`config.mk`:
```
export PLATFORM = asap7
export DESIGN_NAME = data_store_buffer
export DESIGN_NICKNAME = d
export VERILOG_FILES = /design/src/rtl/data_store_buffer.sv
export SDC_FILE = /design/constraint.sdc
export NUM_CORES = 1
export LEC_CHECK = 0
export ABC_AREA = 1
export BUFFER_PORTS_ARGS = -buffer_cell BUFx2_ASAP7_75t_R
export CAP_MARGIN = 20
export CORE_MARGIN = 2
export CORE_UTILIZATION = 60
export CORNER = BC
export DETAILED_ROUTE_END_ITERATION = 8
export MAX_ROUTING_LAYER = M5
export PLACE_DENSITY = 0.86
export RECOVER_POWER = 100
export SLEW_MARGIN = 20
export SYNTH_ARGS = -nofsm -noshare
export SYNTH_HDL_FRONTEND = slang
export SYNTH_SLANG_ARGS = --single-unit
```
`constraint.sdc`:
```
# times in ps, capacitances in fF
create_clock -name clk -period 393 [get_ports clk]
set_input_delay 19.65 -clock clk [delete_from_list [all_inputs] [get_ports clk]]
set_output_delay 19.65 -clock clk [all_outputs]
set_load 5 [all_outputs]
```
`src/rtl/data_store_buffer.sv`:
```
// rtl/data_store_buffer.sv - posted-write store buffer between core data port and memory master
// Optional store-to-load forwarding from the FIFO is built when STORE_FWD_EN is defined.
module data_store_buffer #(
  parameter int DEPTH = 4
) (
  input  logic                   clk,
  input  logic                   rst_n,
  input  logic                   core_start,
  input  logic                   core_write,
  input  logic [29:0]            core_addr,
  input  logic [31:0]            core_data_wr,
  input  logic [3:0]             core_data_be,
  output logic                   core_ready,
  output logic [31:0]            core_data_rd,
  output logic                   mem_start,
  output logic                   mem_write,
  output logic [29:0]            mem_addr,
  output logic [31:0]            mem_data_wr,
  output logic [3:0]             mem_data_be,
  input  logic                   mem_ready,
  input  logic [31:0]            mem_data_rd,
  output logic                   empty,
  output logic [$clog2(DEPTH):0] level
);

  localparam int AW = $clog2(DEPTH);
  localparam int LW = AW + 1;
  localparam logic [LW-1:0] FULL_LVL = LW'(DEPTH);

  typedef enum logic [1:0] {C_IDLE, C_WR_HOLD, C_RD_PEND, C_RESP} core_state_e;
  typedef enum logic [1:0] {M_IDLE, M_WR_WAIT, M_RD_WAIT} mem_state_e;

  core_state_e core_q, core_d;
  mem_state_e  mem_q, mem_d;

  logic [LW-1:0] wr_ptr_q, wr_ptr_d, rd_ptr_q, rd_ptr_d, fill;
  logic [29:0]   req_addr_q, req_addr_d;
  logic [31:0]   req_data_q, req_data_d;
  logic [3:0]    req_be_q, req_be_d;
  logic [31:0]   rdata_q, rdata_d;
  logic          mstart_q, mstart_d, mwrite_q, mwrite_d;
  logic [29:0]   maddr_q, maddr_d;
  logic [31:0]   mdata_q, mdata_d;
  logic [3:0]    mbe_q, mbe_d;

  logic [29:0]   fifo_addr_q [DEPTH];
  logic [31:0]   fifo_data_q [DEPTH];
  logic [3:0]    fifo_be_q   [DEPTH];

  logic          push, pop;
  logic [29:0]   push_addr;
  logic [31:0]   push_data;
  logic [3:0]    push_be;

  // Occupancy is the pointer difference; the extra pointer bit separates full from empty.
  assign fill = wr_ptr_q - rd_ptr_q;

`ifdef STORE_FWD_EN
  logic          fwd_hit;
  logic [31:0]   fwd_data;
  logic [AW-1:0] fwd_idx;

  // Scan oldest to youngest so the last match wins; only a full-word youngest match forwards.
  always_comb begin
    fwd_hit  = 1'b0;
    fwd_data = '0;
    fwd_idx  = '0;
    for (int i = 0; i < DEPTH; i++) begin
      fwd_idx = rd_ptr_q[AW-1:0] + AW'(i);
      if ((LW'(i) < fill) && (fifo_addr_q[fwd_idx] == core_addr)) begin
        fwd_hit  = (fifo_be_q[fwd_idx] == 4'hF);
        fwd_data = fifo_data_q[fwd_idx];
      end
    end
  end
`endif

  always_comb begin
    core_d     = core_q;
    push       = 1'b0;
    push_addr  = core_addr;
    push_data  = core_data_wr;
    push_be    = core_data_be;
    req_addr_d = req_addr_q;
    req_data_d = req_data_q;
    req_be_d   = req_be_q;
    rdata_d    = rdata_q;
    case (core_q)
      C_IDLE: begin
        if (core_start) begin
          req_addr_d = core_addr;
          req_data_d = core_data_wr;
          req_be_d   = core_data_be;
          if (core_write) begin
            if (fill < FULL_LVL) begin
              push   = 1'b1;
              core_d = C_RESP;
            end else begin
              core_d = C_WR_HOLD;
            end
          end else begin
`ifdef STORE_FWD_EN
            if (fwd_hit) begin
              rdata_d = fwd_data;
              core_d  = C_RESP;
            end else begin
              core_d  = C_RD_PEND;
            end
`else
            core_d = C_RD_PEND;
`endif
          end
        end
      end
      C_WR_HOLD: begin
        push_addr = req_addr_q;
        push_data = req_data_q;
        push_be   = req_be_q;
        if (fill < FULL_LVL) begin
          push   = 1'b1;
          core_d = C_RESP;
        end
      end
      C_RD_PEND: begin
        if ((mem_q == M_RD_WAIT) && mem_ready) begin
          rdata_d = mem_data_rd;
          core_d  = C_RESP;
        end
      end
      C_RESP:  core_d = C_IDLE;
      default: core_d = C_IDLE;
    endcase
  end

  // Draining stores always wins; a pending load only goes out once the FIFO is empty.
  always_comb begin
    mem_d    = mem_q;
    pop      = 1'b0;
    mstart_d = 1'b0;
    mwrite_d = mwrite_q;
    maddr_d  = maddr_q;
    mdata_d  = mdata_q;
    mbe_d    = mbe_q;
    case (mem_q)
      M_IDLE: begin
        if (fill != '0) begin
          pop      = 1'b1;
          mstart_d = 1'b1;
          mwrite_d = 1'b1;
          maddr_d  = fifo_addr_q[rd_ptr_q[AW-1:0]];
          mdata_d  = fifo_data_q[rd_ptr_q[AW-1:0]];
          mbe_d    = fifo_be_q[rd_ptr_q[AW-1:0]];
          mem_d    = M_WR_WAIT;
        end else if (core_q == C_RD_PEND) begin
          mstart_d = 1'b1;
          mwrite_d = 1'b0;
          maddr_d  = req_addr_q;
          mdata_d  = '0;
          mbe_d    = 4'hF;
          mem_d    = M_RD_WAIT;
        end
      end
      M_WR_WAIT, M_RD_WAIT: begin
        if (mem_ready) mem_d = M_IDLE;
      end
      default: mem_d = M_IDLE;
    endcase
  end

  assign wr_ptr_d = wr_ptr_q + LW'(push);
  assign rd_ptr_d = rd_ptr_q + LW'(pop);

  always_ff @(posedge clk or negedge rst_n) begin
    if (!rst_n) begin
      core_q     <= C_IDLE;
      mem_q      <= M_IDLE;
      wr_ptr_q   <= '0;
      rd_ptr_q   <= '0;
      req_addr_q <= '0;
      req_data_q <= '0;
      req_be_q   <= '0;
      rdata_q    <= '0;
      mstart_q   <= 1'b0;
      mwrite_q   <= 1'b0;
      maddr_q    <= '0;
      mdata_q    <= '0;
      mbe_q      <= '0;
    end else begin
      core_q     <= core_d;
      mem_q      <= mem_d;
      wr_ptr_q   <= wr_ptr_d;
      rd_ptr_q   <= rd_ptr_d;
      req_addr_q <= req_addr_d;
      req_data_q <= req_data_d;
      req_be_q   <= req_be_d;
      rdata_q    <= rdata_d;
      mstart_q   <= mstart_d;
      mwrite_q   <= mwrite_d;
      maddr_q    <= maddr_d;
      mdata_q    <= mdata_d;
      mbe_q      <= mbe_d;
    end
  end

  always_ff @(posedge clk) begin
    if (push) begin
      fifo_addr_q[wr_ptr_q[AW-1:0]] <= push_addr;
      fifo_data_q[wr_ptr_q[AW-1:0]] <= push_data;
      fifo_be_q[wr_ptr_q[AW-1:0]]   <= push_be;
    end
  end

  assign core_ready   = (core_q == C_RESP);
  assign core_data_rd = rdata_q;
  assign mem_start    = mstart_q;
  assign mem_write    = mwrite_q;
  assign mem_addr     = maddr_q;
  assign mem_data_wr  = mdata_q;
  assign mem_data_be  = mbe_q;
  assign empty        = (fill == '0) && (mem_q != M_WR_WAIT);
  assign level        = fill;

endmodule

```
==> impl_metrics.py, run 1 <==
metrics = {
    "status": {
        "status": "finished clean",
    },
    "floorplanning": {
        "die_w_um": 26.8,
        "dieHeight_um": 26.8,
        "fp.coreArea_um2": 508,
        "die_area_um2": 717,
        "pin_count": 208,
        "start_util": 0.613,
        "row_count": 83,
    },
    "clocking": {
        "cts_tree": "built",
        "cts_resized": 0,
        "holdBufCountCts": 370,
        "cts_root_buffer": "BUFx8",
        "clock-sinks": 440,
        "path_clk_slew_ps": 16,
        "max-clock-path-buffers": 3,
        "cts_setup_buffers": 0,
        "numCtsBuffers": 22,
        "htree_levels": 1,
        "clock_latency_ps": 72,
    },
    "sta": {
        "fin_crit_sh": 0.953,
        "setup_viol": 0,
        "min_period_ps": 374,
        "drv_slew": 0,
        "slew_headroom": 0.268,
        "finalHoldWorstSlack_ps": 3.49,
        "fmax_ghz": 2.67,
        "worst_slew_pin_slew_ps": 234,
        "setup-tns-final_ps": 0,
        "hold_violations": 0,
        "worst_slack_ps": 18.7,
        "rsz0062_at_grt": "false",
        "fin_worst_skew_ps": 8.59,
    },
    "worst_setup_path": {
        "r2r-start": "rd_ptr_q[1]$_DFF_PN0_",
        "crit_fanout": 68,
        "setup.worst_path.end_class": "flip-flop",
        "worstPathCellList": "BUFx3 -> INVx1 -> BUFx3 -> AO21x1 -> AO21x1 -> AND2x2 -> AOI22x1",
        "crit_type": "reg2reg",
        "start_kind": "flip-flop",
        "crit_path_start": "rd_ptr_q[1]$_DFF_PN0_",
        "r2r_end": "mem_data_be[3]$_DFFE_PN0P_",
        "rrSetupSlack_ps": 19,
        "cp.arrival_ps": 426,
        "crit_path_top_delay_cell": "INVx1",
        "critPathRequiredTime_ps": 444,
        "cp_slowest_stage_delay_ps": 98,
        "r2r_cells": 7,
    },
    "routing": {
        "drt_iter0_markers": 584,
        "vias_per_cell": 7.28,
        "drcViolationCount": 0,
        "wl_m4_um": 912,
        "routed_wl_mm": 7.04,
        "dr.pass1.iters": 4,
        "routed-wl-m3_mm": 3.61,
        "wl_m2_mm": 2.30,
        "wire_per_inst_um": 2.23,
        "via_count": 23000,
        "antenna_left": 0,
    },
    "yosys": {
        "synth_comb_area_leader": "compound AO/OA/AOI/OAI gates",
        "avgSynthCellArea_um2": 0.134,
        "synthAdderAreaFrac": 0.000655,
        "synthXorXnorAreaFrac": 0.00515,
        "yosys.area_share.simple": 0.110,
        "synth.most_common_cell": "OAI21x1",
        "yosys_warnings": 1,
        "synthFlopType": "DFFHQNx1",
        "synth_top_area_frac": 0.247,
        "syn_inst": 2329,
        "synth_compound_area_frac": 0.334,
        "synth_area_leader_cell": "DFFHQNx1",
        "synth_top_cells_by_count": "OAI21x1, AO21x1, INVx1, NOR2x1, DFFHQNx1",
        "synthTopCellsByArea": "DFFHQNx1, DFFASRHQNx1, OAI21x1",
        "netlist_area_um2": 311,
        "synth.distinct_cells": 27,
        "synth.ff_latch_count": 440,
        "seq_area_frac_synth": 0.461,
        "async_reset_ff_frac": 0.400,
    },
    "placement": {
        "place_hpwl_mm": 4.16,
        "place_ws_ps": 49.8,
        "port_buffers": 207,
        "place_congestion": 0.600,
    },
    "grt": {
        "grt-ovfl-total": 0,
        "grt_use_m4": 0.0250,
        "gr-usage-all-layers": 0.151,
        "grt_max_degree": 142,
        "gr-max-usage-layer": "M2",
        "first_global_vias": 21400,
        "use_m2": 0.262,
        "grt_pass1_wl_mm": 11.0,
        "grtUsagem3": 0.253,
    },
    "hold_path": {
        "hold_path.class": "in2reg",
        "hp-start": "core_data_be[3]",
        "whs_path_depth": 5,
        "min_to": "req_be_q[3]$_DFFE_PN0P_",
    },
    "cells_and_area": {
        "fillerInstances": 2254,
        "drive_gt1_frac": 0.283,
        "nNetsFinal": 3077,
        "area_growth_pct": 17.8,
        "antenna_cells": 0,
    },
    "power_and_ir_drop": {
        "ir_worst_vdd_mv": 14.3,
        "leakagePower_uw": 0.185,
        "powerDensity_nw_per_um2": 27700,
    },
    "job": {
        "cap_violations": 0,
    },
}
[worst max-delay path by stage]
stage                                        end  slack [ps]  cells past startpoint
global route            mem_addr[13]$_DFFE_PN0P_          16                      7
detailed placement         rd_ptr_q[2]$_DFF_PN0_          50                      7
floorplan           fifo_data_q[1][25]$_DFFE_PP_          34                     14
CTS                        rd_ptr_q[2]$_DFF_PN0_          44                      7
finish                mem_data_be[3]$_DFFE_PN0P_          19                      7
global placement           rd_ptr_q[2]$_DFF_PN0_          57                      7
[worst max-delay path, delay by kind of cell (launching register included)]
family	cells	cell delay (ps)
compound gates	3	48
buf+inv	3	215
flops	1	51
simple gates	1	15
[routing by layer]
metal  part of all wire  vias up
M7                    0        -
M6                    0        0
M5                0.030        0
M4                 0.13      172
M3                 0.51     1660
M2                 0.33    12400
M1                    -     8687
[stage by stage]
stage / total power, uW / util / cell area, um^2 / cells
floorplan: 8010 / - / 319 / 2504
global placement: 8630 / 0.651 / 331 / 2742
detailed placement: 8720 / 0.651 / 331 / 2742
CTS: 10100 / 0.721 / 367 / 3152
global route: 10500 / 0.722 / 367 / 3155
finish: 10100 / 0.722 / 367 / 3155
[placed cells by master, fill, tap and decap left out, drive strengths merged]
cell type	synthesis	layout
BUF	179	660
OAI21	421	421
AO21	381	381
INV	315	319
NOR2	299	299
DFFHQN	264	264
DFFASRHQN	176	176
TIEHI	1	176
OA21	124	124
NAND2	42	42
AND3	35	35
AOI21	33	33
OA22	30	30
XOR2	10	10
AND2	9	9
AOI22	4	4
AO32	1	1
NAND3	1	1
OR3	1	1
AO22	1	1
OR4	1	1
FA	1	1
[registers in the layout (all words and copies together) (netlist names)]
name	count
core_data_rd	32
core_q	2
fifo_addr_q	120
fifo_be_q	16
fifo_data_q	128
mem_addr	30
mem_data_be	4
mem_data_wr	32
mem_q	2
mem_start	1
mem_write	1
rd_ptr_q	3
req_addr_q	30
req_be_q	4
req_data_q	32
wr_ptr_q	3
[power by group]
group / internal (uW) / leakage, uW / total (uW) / switching (uW)
sequential: 2930 / 0.0612 / 3330 / 400
clock: 621 / 0.00874 / 1200 / 578
combinational: 2270 / 0.115 / 5620 / 3360
total: 5810 / 0.185 / 10100 / 4330
[final cells by class]
| class | count | area [um^2] | share of cell area |
|---|---|---|---|
| tie cells | 176 | 7.70 | 0.0210 |
| multi-input cells | 1394 | 140 | 0.383 |
| clock buffers | 36 | 8.78 | 0.0239 |
| well taps | 166 | 4.84 | 0.0132 |
| inverters | 315 | 13.8 | 0.0377 |
| repair buffers | 624 | 47.3 | 0.129 |
| clock inverters | 4 | 0.292 | 0.000795 |
| flip-flops and latches | 440 | 144 | 0.392 |
[logic make-up (layout without fill, tap and decap cells)]
group,Yosys count,count (layout)
DFF,440,440
other,1,176
AOI/OAI and AO/OA,995,995
buffers and inverters,494,979
and+or+nand+nor,388,388
adders and majority gates,1,1
xor gates and xnor gates,10,10
No activity file was read; power rests on OpenSTA's default activity.
==> run 2, diff against run 1 <==
==> constraint.sdc (replaced) <==
# times in ps, capacitances in fF
create_clock -name clk -period 400 [get_ports clk]
set_input_delay 20 -clock clk [delete_from_list [all_inputs] [get_ports clk]]
set_output_delay 20 -clock clk [all_outputs]
set_load 5 [all_outputs]
==> impl_metrics.py, run 2 (synthesis gave the netlist of run 1 again) <==
metrics = {
    "status": {
        "status": "finished with violations",
        "violations": "negative setup slack",
    },
    "worst_setup_path": {
        "start_kind": "flip-flop",
        "cp.arrival_ps": 457,
        "cp_num_cells": 9,
        "cp_slowest_stage_delay_ps": 75,
        "crit_type": "reg2reg",
        "cp-endpoint": "mem_data_wr[22]$_DFFE_PN0P_",
        "crit_fanout": 66,
        "rrSetupSlack_ps": -5,
        "worstPathCellList": "INVx3 -> BUFx2 -> BUFx6f -> BUFx6f -> BUFx6f -> OA21x2 -> OA21x2 -> OAI21x1 -> OAI21x1",
        "r2r-start": "rd_ptr_q[0]$_DFF_PN0_",
        "cp_common_cell": "BUFx6f",
        "crit_path_start": "rd_ptr_q[0]$_DFF_PN0_",
        "crit_path_top_delay_cell": "BUFx2",
        "crit_buf_inv": 5,
        "r2r_cells": 9,
        "critPathRequiredTime_ps": 452,
        "r2r_end": "mem_data_wr[22]$_DFFE_PN0P_",
        "setup.worst_path.end_class": "flip-flop",
        "critical-path-top-delay-family": "buffers and inverters",
    },
    "placement": {
        "place_ws_ps": 57.3,
        "place_hpwl_mm": 4.23,
        "port_buffers": 207,
        "place_congestion": 0.594,
        "postPlaceCellArea_um2": 331,
    },
    "cells_and_area": {
        "fillerInstances": 2244,
        "seq_area_um2": 144,
        "drive_gt1_frac": 0.284,
        "final_cell_mix": "BUFx2, OAI21x1, AO21x1",
        "post-route-util": 0.725,
        "final_common_cell": "BUFx2",
        "multi_input_area_um2": 140,
        "antenna_cells": 0,
        "area_growth_pct": 18.3,
        "largest_reg_flops": 128,
        "post-route-cell-area_um2": 368,
        "nNetsFinal": 3083,
    },
    "sta": {
        "slew_headroom": 0.241,
        "fin_worst_skew_ps": 9.56,
        "drv_slew": 0,
        "fin_crit_sh": 1.01,
        "setup_viol": 8,
        "fmax_ghz": 2.47,
        "setup-tns-final_ps": -23.3,
        "worst_slack_ps": -4.72,
        "worst_slew_pin_slew_ps": 243,
        "hold_violations": 0,
        "finalHoldWorstSlack_ps": 3.42,
        "min_period_ps": 405,
        "rsz0062_at_grt": "false",
    },
    "routing": {
        "drcViolationCount": 0,
        "antenna_left": 0,
        "via_count": 23100,
        "wire_per_inst_um": 2.24,
        "routed_wl_mm": 7.07,
        "drt_iter0_markers": 616,
        "vias_per_cell": 7.30,
        "dr.pass1.iters": 4,
    },
    "power_and_ir_drop": {
        "p_int_uw": 5810,
        "leakagePower_uw": 0.187,
        "power_switching_uw": 4280,
        "ir_worst_vdd_mv": 16.6,
        "clock_power_share": 0.126,
        "combPwrFrac": 0.550,
        "pwr-share-seq": 0.324,
        "powerDensity_nw_per_um2": 27400,
        "swShare": 0.424,
    },
    "floorplanning": {
        "fp.coreArea_um2": 508,
        "start_util": 0.613,
        "die_w_um": 26.8,
        "die_area_um2": 717,
        "row_count": 83,
        "dieHeight_um": 26.8,
        "pin_count": 208,
    },
    "clocking": {
        "cts_resized": 0,
        "cts_tree": "built",
        "holdBufCountCts": 374,
        "cts_root_buffer": "BUFx8",
        "clock_latency_ps": 74,
        "clock-sinks": 440,
        "path_clk_slew_ps": 17,
        "max-clock-path-buffers": 3,
        "numCtsBuffers": 23,
        "cts_setup_buffers": 0,
        "htree_levels": 1,
    },
    "job": {
        "cap_violations": 0,
    },
    "grt": {
        "grt-ovfl-total": 0,
        "gr-usage-all-layers": 0.152,
        "first_global_vias": 21300,
        "grt_pass1_wl_mm": 11.0,
        "grt_max_degree": 131,
    },
    "hold_path": {
        "hold_path.class": "in2reg",
        "whs_path_depth": 5,
    },
}
==> run 2: cell type report <==
type	instances	share of cell area
clock inverters	7	0.00178
flip-flops and latches	440	0.390
inverters	315	0.0376
well taps	166	0.0131
clock buffers	34	0.0262
tie cells	176	0.0209
multi-input cells	1394	0.381
repair buffers	629	0.129
==> run 2: metrics by stage <==
stage,total power [uW],instances
final,10100,3161
after global routing,10400,3161
after CTS,10000,3157
after detailed placement,8550,2742
after global placement,8470,2742
after floorplan,7870,2504
==> run 2: how the worst min path moves through the flow <==
| stage | from | to | slack, ps |
|---|---|---|---|
| 2_1_floorplan | rst_n | core_data_rd[0]$_DFFE_PN0P_ | 3 |
| 3_3_place_gp | core_data_wr[27] | req_data_q[27]$_DFFE_PN0P_ | 37 |
| 3_5_place_dp | core_addr[2] | req_addr_q[2]$_DFFE_PN0P_ | 37 |
| 4_1_cts | mem_data_rd[23] | core_data_rd[23]$_DFFE_PN0P_ | 0.5 |
| 5_1_grt | core_write | core_q[0]$_DFFE_PN0P_ | 2 |
| 6_report | core_write | core_q[0]$_DFFE_PN0P_ | 3 |
==> run 2: per-layer routing <==
metal  vias up  global-route usage  routed length (um)
M2       12500               0.262                2320
M4         166              0.0251                 887
M6           0                   -                   0
M5           0              0.0231                 218
M7           -                   -                   0
M3        1673               0.253                3640
M1        8699                   -                   -
==> run 2: worst reg2reg max path: cells and delay by family (launching register included) <==
family	cells	stage delay (ps)
AO/OA/AOI/OAI	4	89
buffers and inverters	5	247
flip-flops	1	49
==> run 2: power by group through the flow <==
stage               sequential (uW)  combinational (uW)  clock (uW)
floorplan                      3270                4600           0
global placement               3300                5170           0
detailed placement             3320                5240           0
CTS                            3270                5470        1270
global route                   3300                5780        1320
finish                         3270                5550        1270
